--- src/rtl/fetch_pkg.sv ---
// Shared types and constants for the instruction-fetch stage.
package fetch_pkg;

  localparam int          INSTR_W      = 32;
  localparam int          DEF_XLEN     = 64;
  localparam logic [63:0] DEF_RESET_PC = 64'h0000_0000_0000_0000;
  localparam logic [31:0] NOP_INSTR    = 32'h0000_0013;

  typedef struct packed {
    logic [DEF_XLEN-1:0] pc;
    logic [INSTR_W-1:0]  instr;
  } fetch_entry_t;

endpackage

--- src/rtl/fetch_fifo.sv ---
// Instruction buffer: DEPTH-entry FIFO of fetched {pc, instr} pairs with
// synchronous flush. Head contents are only meaningful while not empty.
module fetch_fifo
  import fetch_pkg::*;
#(
  parameter int  DEPTH   = 2,
  parameter type entry_t = fetch_entry_t
) (
  input  logic                   clk,
  input  logic                   reset,
  input  logic                   push,
  input  logic                   pop,
  input  logic                   flush,
  input  entry_t                 din,
  output logic [$clog2(DEPTH):0] count,
  output entry_t                 head,
  output logic                   empty
);

  localparam int PW = $clog2(DEPTH);

  entry_t          mem_r [DEPTH];
  logic [PW-1:0]   wptr_r;
  logic [PW-1:0]   rptr_r;
  logic [PW:0]     count_r;

  // Pointer and occupancy bookkeeping; flush wins over push/pop.
  always_ff @(posedge clk or negedge reset) begin
    if (!reset) begin
      wptr_r  <= {PW{1'b0}};
      rptr_r  <= {PW{1'b0}};
      count_r <= {(PW+1){1'b0}};
    end else if (flush) begin
      wptr_r  <= {PW{1'b0}};
      rptr_r  <= {PW{1'b0}};
      count_r <= {(PW+1){1'b0}};
    end else begin
      if (push) begin
        wptr_r <= wptr_r + PW'(1'b1);
      end
      if (pop) begin
        rptr_r <= rptr_r + PW'(1'b1);
      end
      case ({push, pop})
        2'b10:   count_r <= count_r + (PW+1)'(1'b1);
        2'b01:   count_r <= count_r - (PW+1)'(1'b1);
        default: count_r <= count_r;
      endcase
    end
  end

  // Storage carries no reset: stale data is never visible through head while empty.
  always_ff @(posedge clk) begin
    if (push && !flush) begin
      mem_r[wptr_r] <= din;
    end
  end

  assign count = count_r;
  assign empty = (count_r == {(PW+1){1'b0}});
  assign head  = mem_r[rptr_r];

endmodule

--- src/rtl/fetch_unit.sv ---
// Instruction fetch stage: PC, 1-cycle imem requests, buffered valid/ready
// output and redirect flush. Optional FETCH_MISALIGN_EN adds fetch_misaligned.
module fetch_unit
  import fetch_pkg::*;
#(
  parameter int              XLEN     = DEF_XLEN,
  parameter logic [XLEN-1:0] RESET_PC = XLEN'(DEF_RESET_PC),
  parameter int              DEPTH    = 2
) (
  input  logic               clk,
  input  logic               reset,
  output logic               imem_req,
  output logic [XLEN-1:0]    imem_addr,
  input  logic [INSTR_W-1:0] imem_rdata,
  input  logic               redirect,
  input  logic [XLEN-1:0]    redirect_pc,
  output logic               instr_valid,
  input  logic               instr_ready,
  output logic [INSTR_W-1:0] instruction,
  output logic [XLEN-1:0]    instr_pc
`ifdef FETCH_MISALIGN_EN
  ,
  output logic               fetch_misaligned
`endif
);

  localparam int              CW      = $clog2(DEPTH) + 1;
  localparam logic [XLEN-1:0] PC_STEP = XLEN'(3'd4);

  typedef struct packed {
    logic [XLEN-1:0]    pc;
    logic [INSTR_W-1:0] instr;
  } entry_t;

  logic [XLEN-1:0] pc_r;
  logic            inflight_r;
  logic [XLEN-1:0] inflight_pc_r;
  logic            epoch_r;
  logic            inflight_epoch_r;

  logic [CW-1:0]   count_s;
  logic [CW:0]     occ_s;
  entry_t          head_s;
  entry_t          din_s;
  logic            empty_s;
  logic            pop_s;
  logic            push_s;
  logic            space_ok_s;
  logic            req_s;
  logic [XLEN-1:0] target_s;

`ifdef FETCH_MISALIGN_EN
  assign target_s = {redirect_pc[XLEN-1:2], 2'b00};
`else
  assign target_s = redirect_pc;
`endif

  // Handshake, request decision and buffer-head presentation.
  always_comb begin
    pop_s      = ~empty_s & instr_ready;
    occ_s      = (CW+1)'(count_s) + (CW+1)'(inflight_r) - (CW+1)'(pop_s);
    space_ok_s = (occ_s < (CW+1)'(DEPTH));
    req_s      = reset & ~redirect & space_ok_s;
    // A response from an older epoch or one landing on a redirect is dropped.
    push_s     = inflight_r & (inflight_epoch_r == epoch_r) & ~redirect;
    din_s.pc    = inflight_pc_r;
    din_s.instr = imem_rdata;
    imem_req    = req_s;
    imem_addr   = pc_r;
    instr_valid = ~empty_s;
    if (empty_s) begin
      instruction = {INSTR_W{1'b0}};
      instr_pc    = {XLEN{1'b0}};
    end else begin
      instruction = head_s.instr;
      instr_pc    = head_s.pc;
    end
  end

  // PC, in-flight tracking and flush epoch.
  always_ff @(posedge clk or negedge reset) begin
    if (!reset) begin
      pc_r             <= RESET_PC;
      inflight_r       <= 1'b0;
      inflight_pc_r    <= {XLEN{1'b0}};
      epoch_r          <= 1'b0;
      inflight_epoch_r <= 1'b0;
    end else if (redirect) begin
      pc_r       <= target_s;
      inflight_r <= 1'b0;
      epoch_r    <= ~epoch_r;
    end else if (req_s) begin
      pc_r             <= pc_r + PC_STEP;
      inflight_r       <= 1'b1;
      inflight_pc_r    <= pc_r;
      inflight_epoch_r <= epoch_r;
    end else begin
      inflight_r <= 1'b0;
    end
  end

`ifdef FETCH_MISALIGN_EN
  logic misaligned_r;

  // Sticky flag for any redirect to a non-word-aligned target.
  always_ff @(posedge clk or negedge reset) begin
    if (!reset) begin
      misaligned_r <= 1'b0;
    end else if (redirect && (redirect_pc[1:0] != 2'b00)) begin
      misaligned_r <= 1'b1;
    end else begin
      misaligned_r <= misaligned_r;
    end
  end

  assign fetch_misaligned = misaligned_r;
`endif

  fetch_fifo #(
    .DEPTH   (DEPTH),
    .entry_t (entry_t)
  ) u_fifo (
    .clk   (clk),
    .reset (reset),
    .push  (push_s),
    .pop   (pop_s),
    .flush (redirect),
    .din   (din_s),
    .count (count_s),
    .head  (head_s),
    .empty (empty_s)
  );

endmodule

--- config.mk ---
export PLATFORM = asap7
export DESIGN_NAME = fetch_unit
export DESIGN_NICKNAME = d
export VERILOG_FILES = /design/src/rtl/fetch_pkg.sv /design/src/rtl/fetch_fifo.sv /design/src/rtl/fetch_unit.sv
export SDC_FILE = /design/constraint.sdc
export NUM_CORES = 1
export LEC_CHECK = 0
export ABC_CLOCK_PERIOD_IN_PS = 327
export CAP_MARGIN = 20
export CORE_MARGIN = 1.5
export CORE_UTILIZATION = 52
export CORNER = BC
export DETAILED_ROUTE_END_ITERATION = 8
export DONT_BUFFER_PORTS = 1
export GPL_TIMING_DRIVEN = 0
export MAX_ROUTING_LAYER = M5
export PLACE_DENSITY = 0.72
export SYNTH_ARGS = -nofsm -noshare
export SYNTH_HDL_FRONTEND = slang
export SYNTH_SLANG_ARGS = --single-unit
--- constraint.sdc ---
# times in ps, capacitances in fF
create_clock -name clk -period 327 [get_ports clk]
set_input_delay 32.7 -clock clk [delete_from_list [all_inputs] [get_ports clk]]
set_output_delay 32.7 -clock clk [all_outputs]
set_load 1 [all_outputs]
# Word level (Yosys, flattened, before mapping)
# Memories as Yosys holds them, arrays and structs flattened.
# Index checks and enable logic that the tools add are counted.
# totals
register_bits,135
latch_bits,0
ram_bits,192
romBits,0
in_bits,100
wordCells,50
mem_count,1
# op_classes
addsub,7
mul,0
div_mod_pow,0
n_lt_le_gt_ge,1
n_eq_ne,3
shifts,0
n_mux,14
bitwise_logic,8
n_reduce_logical,8
# mem_list
memory,depth,width,read_ports,rd_ports_with_merged_regs,wr,line_no,source
u_fifo.mem_r,2,96,1,0,1,fetch_fifo.sv:22,entry_t mem_r [DEPTH];
# ops
cell,count
64-bit two-way mux,3
64-bit by 3-bit adder with 64-bit output (second input constant),1
32-bit two-way mux,1
1-bit two-way mux,8
2-bit nonzero test,3
1-bit AND,5
2-bit case mux with 2 select lines,1
2-bit by 1-bit adder with 3-bit output,1
3-bit by 2-bit less-than comparator with 1-bit output (second input constant),1
1-bit NOT,3
3-bit nonzero test,1
3-bit by 1-bit subtractor with 3-bit output,1
1-bit adder (second input constant),2
2-bit by 1-bit adder with 2-bit output (second input constant),1
2-bit by 1-bit == test with 1-bit output (second input constant),1
2-bit == test (second input constant),1
2-bit logical NOT,1
2-bit two-way mux,1
2-bit AND reduction,1
2-bit by 1-bit subtractor with 2-bit output (second input constant),1
1-bit == test,1
1-bit logical AND,1
1-bit logical NOT,1

# Depth between registers and ports, before layout
# Gate-level depths: netlist (run 1).
# depth
word_depth,8
ltp_mapped,9
depth_no_buf,7

# By module
# From an unflattened synthesis (run 1), not the netlist that was laid out.
# hier_totals
hier_cells,1851
hier_area_um2,242.611
# modules_own_cells
module,instances,cells_per_inst,area_per_inst_um2
fetch_fifo,1,955,127.065
fetch_unit,1,896,115.546

# Least setup slack after synthesis (run 1)
# Ideal clock, no wire load.
# synth_path
path_type,reg2reg
from,reg pc_r[18] (netlist: imem_addr[18])
to,reg pc_r[54] (netlist: imem_addr[54])
setup_time_ps,5.9
arrival_time_ps,252.0
setup_slack_ps,69.1
path_stages_with_launch,7
path_buffers,0
cell_sequence,DFFASRHQNx1 -> OR4x1 -> OR4x1 -> OR5x1 -> OR4x1 -> AO21x1 -> AO222x2
# synth_between
elab_chain_len,3
# synth_lines
item,line_no,source
"start, declared",fetch_unit.sv:35,logic [XLEN-1:0] pc_r;
"start signal, assigned",fetch_unit.sv:89,pc_r <= target_s;
"start signal, assigned",fetch_unit.sv:93,pc_r <= pc_r + PC_STEP;
64-bit by 3-bit adder with 64-bit output,fetch_unit.sv:93,
64-bit two-way mux,fetch_unit.sv:92,end else if (req_s) begin
64-bit two-way mux,fetch_unit.sv:88,end else if (redirect) begin
# Every way passes these cells. The select of a mux whose other input is x is not followed.
# A chain may end at the register's enable or synchronous reset.

# Final worst setup path (run 1)
# layout_path
from,reg u_fifo.count_r[1] (netlist: u_fifo.count[1])
to,out imem_req
# layout_between
elab_chain_len,6
word_cells_on_any_way,7
cone_classes,2 x add/sub; 1 x order compare; 3 x bitwise; 1 x reduce/logical
# layout_lines
item,line_no,source
"start, declared",fetch_fifo.sv:25,logic [PW:0] count_r;
"start signal, assigned",fetch_fifo.sv:32,count_r <= {(PW+1){1'b0}};
"start signal, assigned",fetch_fifo.sv:36,count_r <= {(PW+1){1'b0}};
"start signal, assigned",fetch_fifo.sv:45,2'b10: count_r <= count_r + (PW+1)'(1'b1);
branches (longest 3 deep; another with 2-bit by 1-bit adder with 3-bit output),--,
3-bit by 1-bit subtractor with 3-bit output *,fetch_unit.sv:61,occ_s = (CW+1)'(count_s) + (CW+1)'(inflight_r) - (CW+1)'(pop_s);
3-bit by 2-bit less-than comparator with 1-bit output *,fetch_unit.sv:62,space_ok_s = (occ_s < (CW+1)'(DEPTH));
1-bit AND *,fetch_unit.sv:63,req_s = reset & ~redirect & space_ok_s;
"end, declared",fetch_unit.sv:12,"output logic imem_req,"
# Mark *: on every way between the ends.

==> results of run 1 <==
-- cell type report --
cell class | count | area (um2)
tie cells | 135 | 5.90
clock buffers | 68 | 9.97
inverters | 183 | 8.02
repair buffers | 391 | 28.6
well taps | 154 | 4.49
flip-flops and latches | 327 | 107
fillers | 2146 | 158
multi-input cells | 1048 | 104
clock inverters | 1 | 0.102
plain buffers | 127 | 9.36
-- Yosys cell counts --
master | n | area [um2]
AND2x2 | 57 | 4.99
AND3x1 | 68 | 5.95
AND4x1 | 8 | 0.816
AND5x1 | 1 | 0.117
AO21x1 | 127 | 11.1
AO221x1 | 19 | 2.77
AO222x2 | 10 | 1.75
AO22x1 | 4 | 0.525
AO32x1 | 24 | 2.80
AOI211x1 | 2 | 0.350
AOI21x1 | 73 | 8.51
AOI22x1 | 1 | 0.146
BUFx2 | 125 | 9.11
BUFx3 | 1 | 0.0875
BUFx6f | 1 | 0.146
DFFASRHQNx1 | 135 | 51.2
DFFHQNx1 | 192 | 56.0
INVx1 | 183 | 8.00
NAND2x1 | 225 | 19.7
NAND3x1 | 1 | 0.160
NOR2x1 | 65 | 5.69
NOR3x1 | 3 | 0.481
OA211x2 | 98 | 11.4
OA21x2 | 129 | 13.2
OAI21x1 | 9 | 1.05
OR2x2 | 16 | 1.40
OR3x1 | 33 | 2.89
OR3x2 | 1 | 0.102
OR4x1 | 47 | 4.80
OR5x1 | 20 | 2.33
TIEHIx1 | 1 | 0.0437
XNOR2x2 | 5 | 0.802
XOR2x2 | 2 | 0.321
-- sequential cells by signal, indices dropped and copies added (netlist names) --
signal / count
u_fifo.wptr_r: 1
epoch_r: 1
imem_addr: 64
u_fifo.mem_r: 192
inflight_r: 1
u_fifo.count: 2
u_fifo.rptr_r: 1
inflight_epoch_r: 1
inflight_pc_r: 64
-- layer usage --
metal  part of all wire  wire [um]  global-route usage
M2                 0.34       2230               0.294
M3                 0.47       3090               0.262
M4                 0.15        950              0.0518
M5                0.040        259              0.0339
M6                    0          0                   -
M7                    0          0                   -
-- kinds of logic (layout without fill, tap and decap cells) --
kind of cell	Yosys count	in the layout	synth area share
xor+xnor	7	7	0.00491
simple gates	545	545	0.216
flops	327	327	0.469
buf+inv	310	770	0.0759
other cells	1	135	0.000191
compound gates	496	496	0.234
-- final timing paths --
path                                      from             endpoint  slack, ps  cells past startpoint
min reg2reg                u_fifo.mem_r[0][40]  u_fifo.mem_r[0][40]         37                      1
max                            u_fifo.count[1]             imem_req         10                      7
min in group clk               redirect_pc[12]        imem_addr[12]          5                      5
max in group asynchronous                reset    inflight_pc_r[38]        234                      3
min                                      reset        imem_addr[15]          5                      3
max reg2reg                      imem_addr[18]        imem_addr[54]         25                      7
-- timing repair --
item | in CTS | in global routing
pin swaps | 0 | 1
hold endpoints to repair | 265 | 5
gates cloned | 0 | 0
hold buffers | 386 | 5
endpoints found under the setup margin | 1 | 1
-- power breakdown --
group          internal [mW]  switching (mW)
Sequential              2.21           0.360
Combinational          0.853           0.734
Clock                  0.753           0.549
Total                   3.81            1.64
-- critical path: stages, from the launching register on --
cell	delay (ps)
DFFASRHQNx1	38
BUFx2	23
AO21x1	18
AO21x1	25
NAND3x2	27
INVx2	15
BUFx2	28
BUFx3	28
==> impl_metrics.env, run 1 <==
export IMPL_run_status="finished, final reports clean"
export IMPL_syn2layout_area_growth_pct=21.5
export IMPL_ys_types=33
export IMPL_grt_overflow_total=0
export IMPL_final_setup_worst_slack_ps=10.5
export IMPL_layout_commonest_cell="BUFx2"
export IMPL_final_setup_viol_count=0
export IMPL_post_layout_total_power_mw=5.46
export IMPL_ant_nets=0
export IMPL_cts_root_cell="BUFx4"
export IMPL_final_weighted_congestion_in_routability_driven_placement=0.662
export IMPL_rows=77
export IMPL_initial_utilization=0.525
export IMPL_postSynthRegisterBits=327
export IMPL_min_period_over_period=0.968
export IMPL_design_final_nets=2352
export IMPL_numClockSinks=327
export IMPL_max_freq_mhz=3160
export IMPL_via_count=18800
export IMPL_min_path_type="in2async"
export IMPL_routed_wire_length_per_instance_um=2.68
export IMPL_pwr_density_cell_nw_per_um2=19600
export IMPL_worstSkewPairLatency_ps=75
export IMPL_power_static_leakage_nw=158
export IMPL_first_global_vias=16700
export IMPL_die_x_um=24.0
export IMPL_critPathLaunchType="register"
export IMPL_mostFrequentLayoutCells="BUFx2, NAND2x1, DFFHQNx1"
export IMPL_postPlaceCellArea_um2=239
export IMPL_layoutNonFillerInstCount=2434
export IMPL_globalRouteTotalUtil=0.171
export IMPL_firstDrtPassIters=4
export IMPL_detailedPlace_worstSlack_ps=42.5
export IMPL_fin_area_um2=278
export IMPL_drt_drc_violations_left=0
export IMPL_synthesis_area_um2=229
export IMPL_clock_skew_final_ps=6.10
export IMPL_yosysWarningCount=1
export IMPL_arrival_ps=284
export IMPL_worst_endpoint_required_time_ps=294
export IMPL_cp_end_kind="output pin"
export IMPL_post_cts_repair_setup_buffers=0
export IMPL_place_port_buffers=0
export IMPL_cts_clk_slew_worst_paths_ps=12
export IMPL_synth_seq_area_share=0.469
export IMPL_worst_pin_slew_ps=297
export IMPL_critical_path_class="reg2out"
export IMPL_hpwl_um=4630
export IMPL_route_final_wire_length_um=6530
export IMPL_route_detailed_vias_per_inst=7.72
export IMPL_die_h_um=24.0
export IMPL_period_needed_ps=317
export IMPL_num_antenna_cells=0
export IMPL_crit_fanout=11
export IMPL_grt_first_pass_wirelength_um=9590
export IMPL_ioPinCount=262
export IMPL_max_clock_path_buffers=3
export IMPL_h_tree_levels=2
export IMPL_timing_setup_tns_ps=0
export IMPL_irDropWorstVdd_mv=8.83
export IMPL_rsz0062_at_grt="false"
export IMPL_max_cap_viol_count=0
export IMPL_cts_buffers_inserted=39
export IMPL_timing_hold_ws_ps=4.70
export IMPL_max_slew_violations=0
export IMPL_maxSlewHeadroom=0.0721
export IMPL_synth_area_per_cell_um2=0.136
export IMPL_drt_first_iter_violations=451
export IMPL_dieArea_um2=575
export IMPL_tritoncts="built"
export IMPL_report_final_hold_viol_count=0
export IMPL_layout_drive_gt1_share=0.398
export IMPL_fp_coreArea_um2=436
export IMPL_postSynthCellCount=1686
export IMPL_postLayoutCoreUtil=0.638
export IMPL_post_place_cells=1974
export IMPL_largest_net_degree_at_the_start_of_global_routing=131
No activity file was read; power rests on OpenSTA's default activity.
==> run 2, diff against run 1 <==
--- a/config.mk
+++ b/config.mk
@@ -8,13 +8,13 @@
 export ABC_CLOCK_PERIOD_IN_PS = 327
 export CAP_MARGIN = 20
 export CORE_MARGIN = 1.5
-export CORE_UTILIZATION = 52
+export CORE_UTILIZATION = 38
 export CORNER = BC
 export DETAILED_ROUTE_END_ITERATION = 8
 export DONT_BUFFER_PORTS = 1
 export GPL_TIMING_DRIVEN = 0
 export MAX_ROUTING_LAYER = M5
-export PLACE_DENSITY = 0.72
+export PLACE_DENSITY = 0.57
 export SYNTH_ARGS = -nofsm -noshare
 export SYNTH_HDL_FRONTEND = slang
 export SYNTH_SLANG_ARGS = --single-unit
==> impl_metrics.env, run 2 (synthesis results as in run 1) <==
export IMPL_regToRegSetupSlack_ps=16
export IMPL_final_weighted_congestion_in_routability_driven_placement=0.630
export IMPL_period_needed_ps=314
export IMPL_globalRouteTotalUtil=0.138
export IMPL_power_static_leakage_nw=156
export IMPL_initial_utilization=0.384
export IMPL_worst_pin_slew_ps=420
export IMPL_routed_wire_length_per_instance_um=2.87
export IMPL_pwr_density_cell_nw_per_um2=19300
export IMPL_mostFrequentLayoutCells="BUFx2, NAND2x1, DFFHQNx1"
export IMPL_cpLargestDelayFamily="buffers and inverters"
export IMPL_maxSlewHeadroom=-0.312
export IMPL_timing_hold_ws_ps=-2.49
export IMPL_worstSkewPairLatency_ps=73
export IMPL_internal_power_mw=3.65
export IMPL_syn2layout_area_growth_pct=20.5
export IMPL_crit_fanout=11
export IMPL_layout_commonest_cell="BUFx2"
export IMPL_cts_root_cell="BUFx8"
export IMPL_tritoncts="built"
export IMPL_nFillCells=3016
export IMPL_largest_reg_flops=192
export IMPL_fp_coreArea_um2=596
export IMPL_critPathLaunchType="register"
export IMPL_firstDrtPassIters=4
export IMPL_clkPwrFrac=0.221
export IMPL_critical_path_class="reg2out"
export IMPL_route_final_wire_length_um=6930
export IMPL_min_period_over_period=0.962
export IMPL_rows=90
export IMPL_h_tree_levels=1
export IMPL_ant_nets=0
export IMPL_run_status="complete, but fails checks"
export IMPL_largest_net_degree_at_the_start_of_global_routing=130
export IMPL_dieArea_um2=758
export IMPL_violations_in_the_final_reports="negative hold slack, max-slew violations"
export IMPL_power_switching_mw=1.67
export IMPL_drt_first_iter_violations=354
export IMPL_largest_register="u_fifo.mem_r"
export IMPL_grt_overflow_total=0
export IMPL_route_detailed_vias_per_inst=7.63
export IMPL_max_slew_violations=67
export IMPL_post_place_cells=2000
export IMPL_cp_end_kind="output pin"
export IMPL_layoutNonFillerInstCount=2412
export IMPL_crit_reg2reg_capture="imem_addr[54]"
export IMPL_postLayoutCoreUtil=0.462
export IMPL_final_setup_viol_count=0
export IMPL_ioPinCount=262
export IMPL_worstRegToRegCells=7
export IMPL_cts_buffers_inserted=19
export IMPL_setup_worst_path_end="imem_req"
export IMPL_hpwl_um=5060
export IMPL_max_clock_path_buffers=3
export IMPL_grt_first_pass_wirelength_um=10100
export IMPL_timing_critical_path_cells="BUFx2, AO21x1, AO21x1, NAND3x2, INVx1, BUFx3, BUFx3"
export IMPL_cts_clk_slew_worst_paths_ps=19
export IMPL_via_count=18400
export IMPL_layout_drive_gt1_share=0.384
export IMPL_numClockSinks=327
export IMPL_max_cap_viol_count=0
export IMPL_min_path_type="in2async"
export IMPL_num_antenna_cells=0
export IMPL_cp_num_cells=7
export IMPL_worst_endpoint_required_time_ps=294
export IMPL_report_final_hold_viol_count=1
export IMPL_power_sequential_fraction=0.482
export IMPL_crit_path_max_incr_delay_ps=39
export IMPL_die_h_um=27.5
export IMPL_crit_path_start="u_fifo.count[1]"
export IMPL_reg2reg_from="imem_addr[18]"
export IMPL_place_port_buffers=0
export IMPL_sw_frac_of_total=0.313
export IMPL_timing_setup_tns_ps=0
export IMPL_arrival_ps=282
export IMPL_die_x_um=27.5
export IMPL_first_global_vias=16500
export IMPL_max_freq_mhz=3180
export IMPL_irDropWorstVdd_mv=5.27
export IMPL_critical_path_slowest_cell="DFFASRHQNx1"
export IMPL_clock_skew_final_ps=9.99
export IMPL_comb_power_share=0.297
export IMPL_critical_path_n_buffers_inverters=4
export IMPL_post_layout_total_power_mw=5.32
export IMPL_drt_drc_violations_left=0
export IMPL_design_final_nets=2319
export IMPL_rsz0062_at_grt="false"
-- run 2: area by class of cell --
type                    count  area, um2  area share
flip-flops and latches    327        107       0.389
multi-input cells        1048        104       0.378
repair buffers            378       27.7       0.101
plain buffers             127       9.37      0.0340
inverters                 183       8.00      0.0291
clock buffers              25       6.75      0.0245
tie cells                 135       5.90      0.0214
well taps                 180       5.25      0.0191
clock inverters             9       1.08     0.00392
-- run 2: how the worst min path moves through the flow --
stage                start               to  slack (ps)  depth (start not counted)
3_3_place_gp         reset     imem_addr[8]          24                          0
4_1_cts        instr_ready  u_fifo.count[1]        0.01                          4
5_1_grt              reset     imem_addr[9]         0.6                          3
2_1_floorplan        reset          epoch_r          16                          0
6_report             reset     imem_addr[9]          -2                          3
3_5_place_dp         reset     imem_addr[8]          24                          0
-- run 2: worst min-delay path, stage by stage --
cell and delay, ps:
BUFx2 10, BUFx2 17, BUFx8 29
-- run 2: power by group through the flow --
stage          clock, mW  sequential (mW)  combinational (mW)
2_1_floorplan          0             2.56                1.17
4_1_cts             1.18             2.56                1.58
3_3_place_gp           0             2.60                1.32
6_report            1.18             2.56                1.58
3_5_place_dp           0             2.60                1.33
5_1_grt             1.23             2.59                1.67
-- run 2: routing by layer --
layer,vias up,GRT usage,routed length [um]
M7,-,-,0
M2,10300,0.247,2620
M3,1220,0.217,3320
M5,0,0.0182,198
M1,6684,-,-
M4,194,0.0328,793
M6,0,-,0
-- run 2: what timing repair did --
action	in CTS	in global routing
hold buffers	376	0
setup buffers	0	2
gates cloned	0	0
setup endpoints to repair	1	1
pin swaps	0	1
endpoints found under the hold margin	265	0
-- run 2: per-stage QoR --
stage	setup slack (ps)	area [um2]
2_1_floorplan	69.1	235
3_3_place_gp	40.3	240
3_5_place_dp	38.4	240
4_1_cts	4.82	275
5_1_grt	2.99	275
6_report	12.6	275
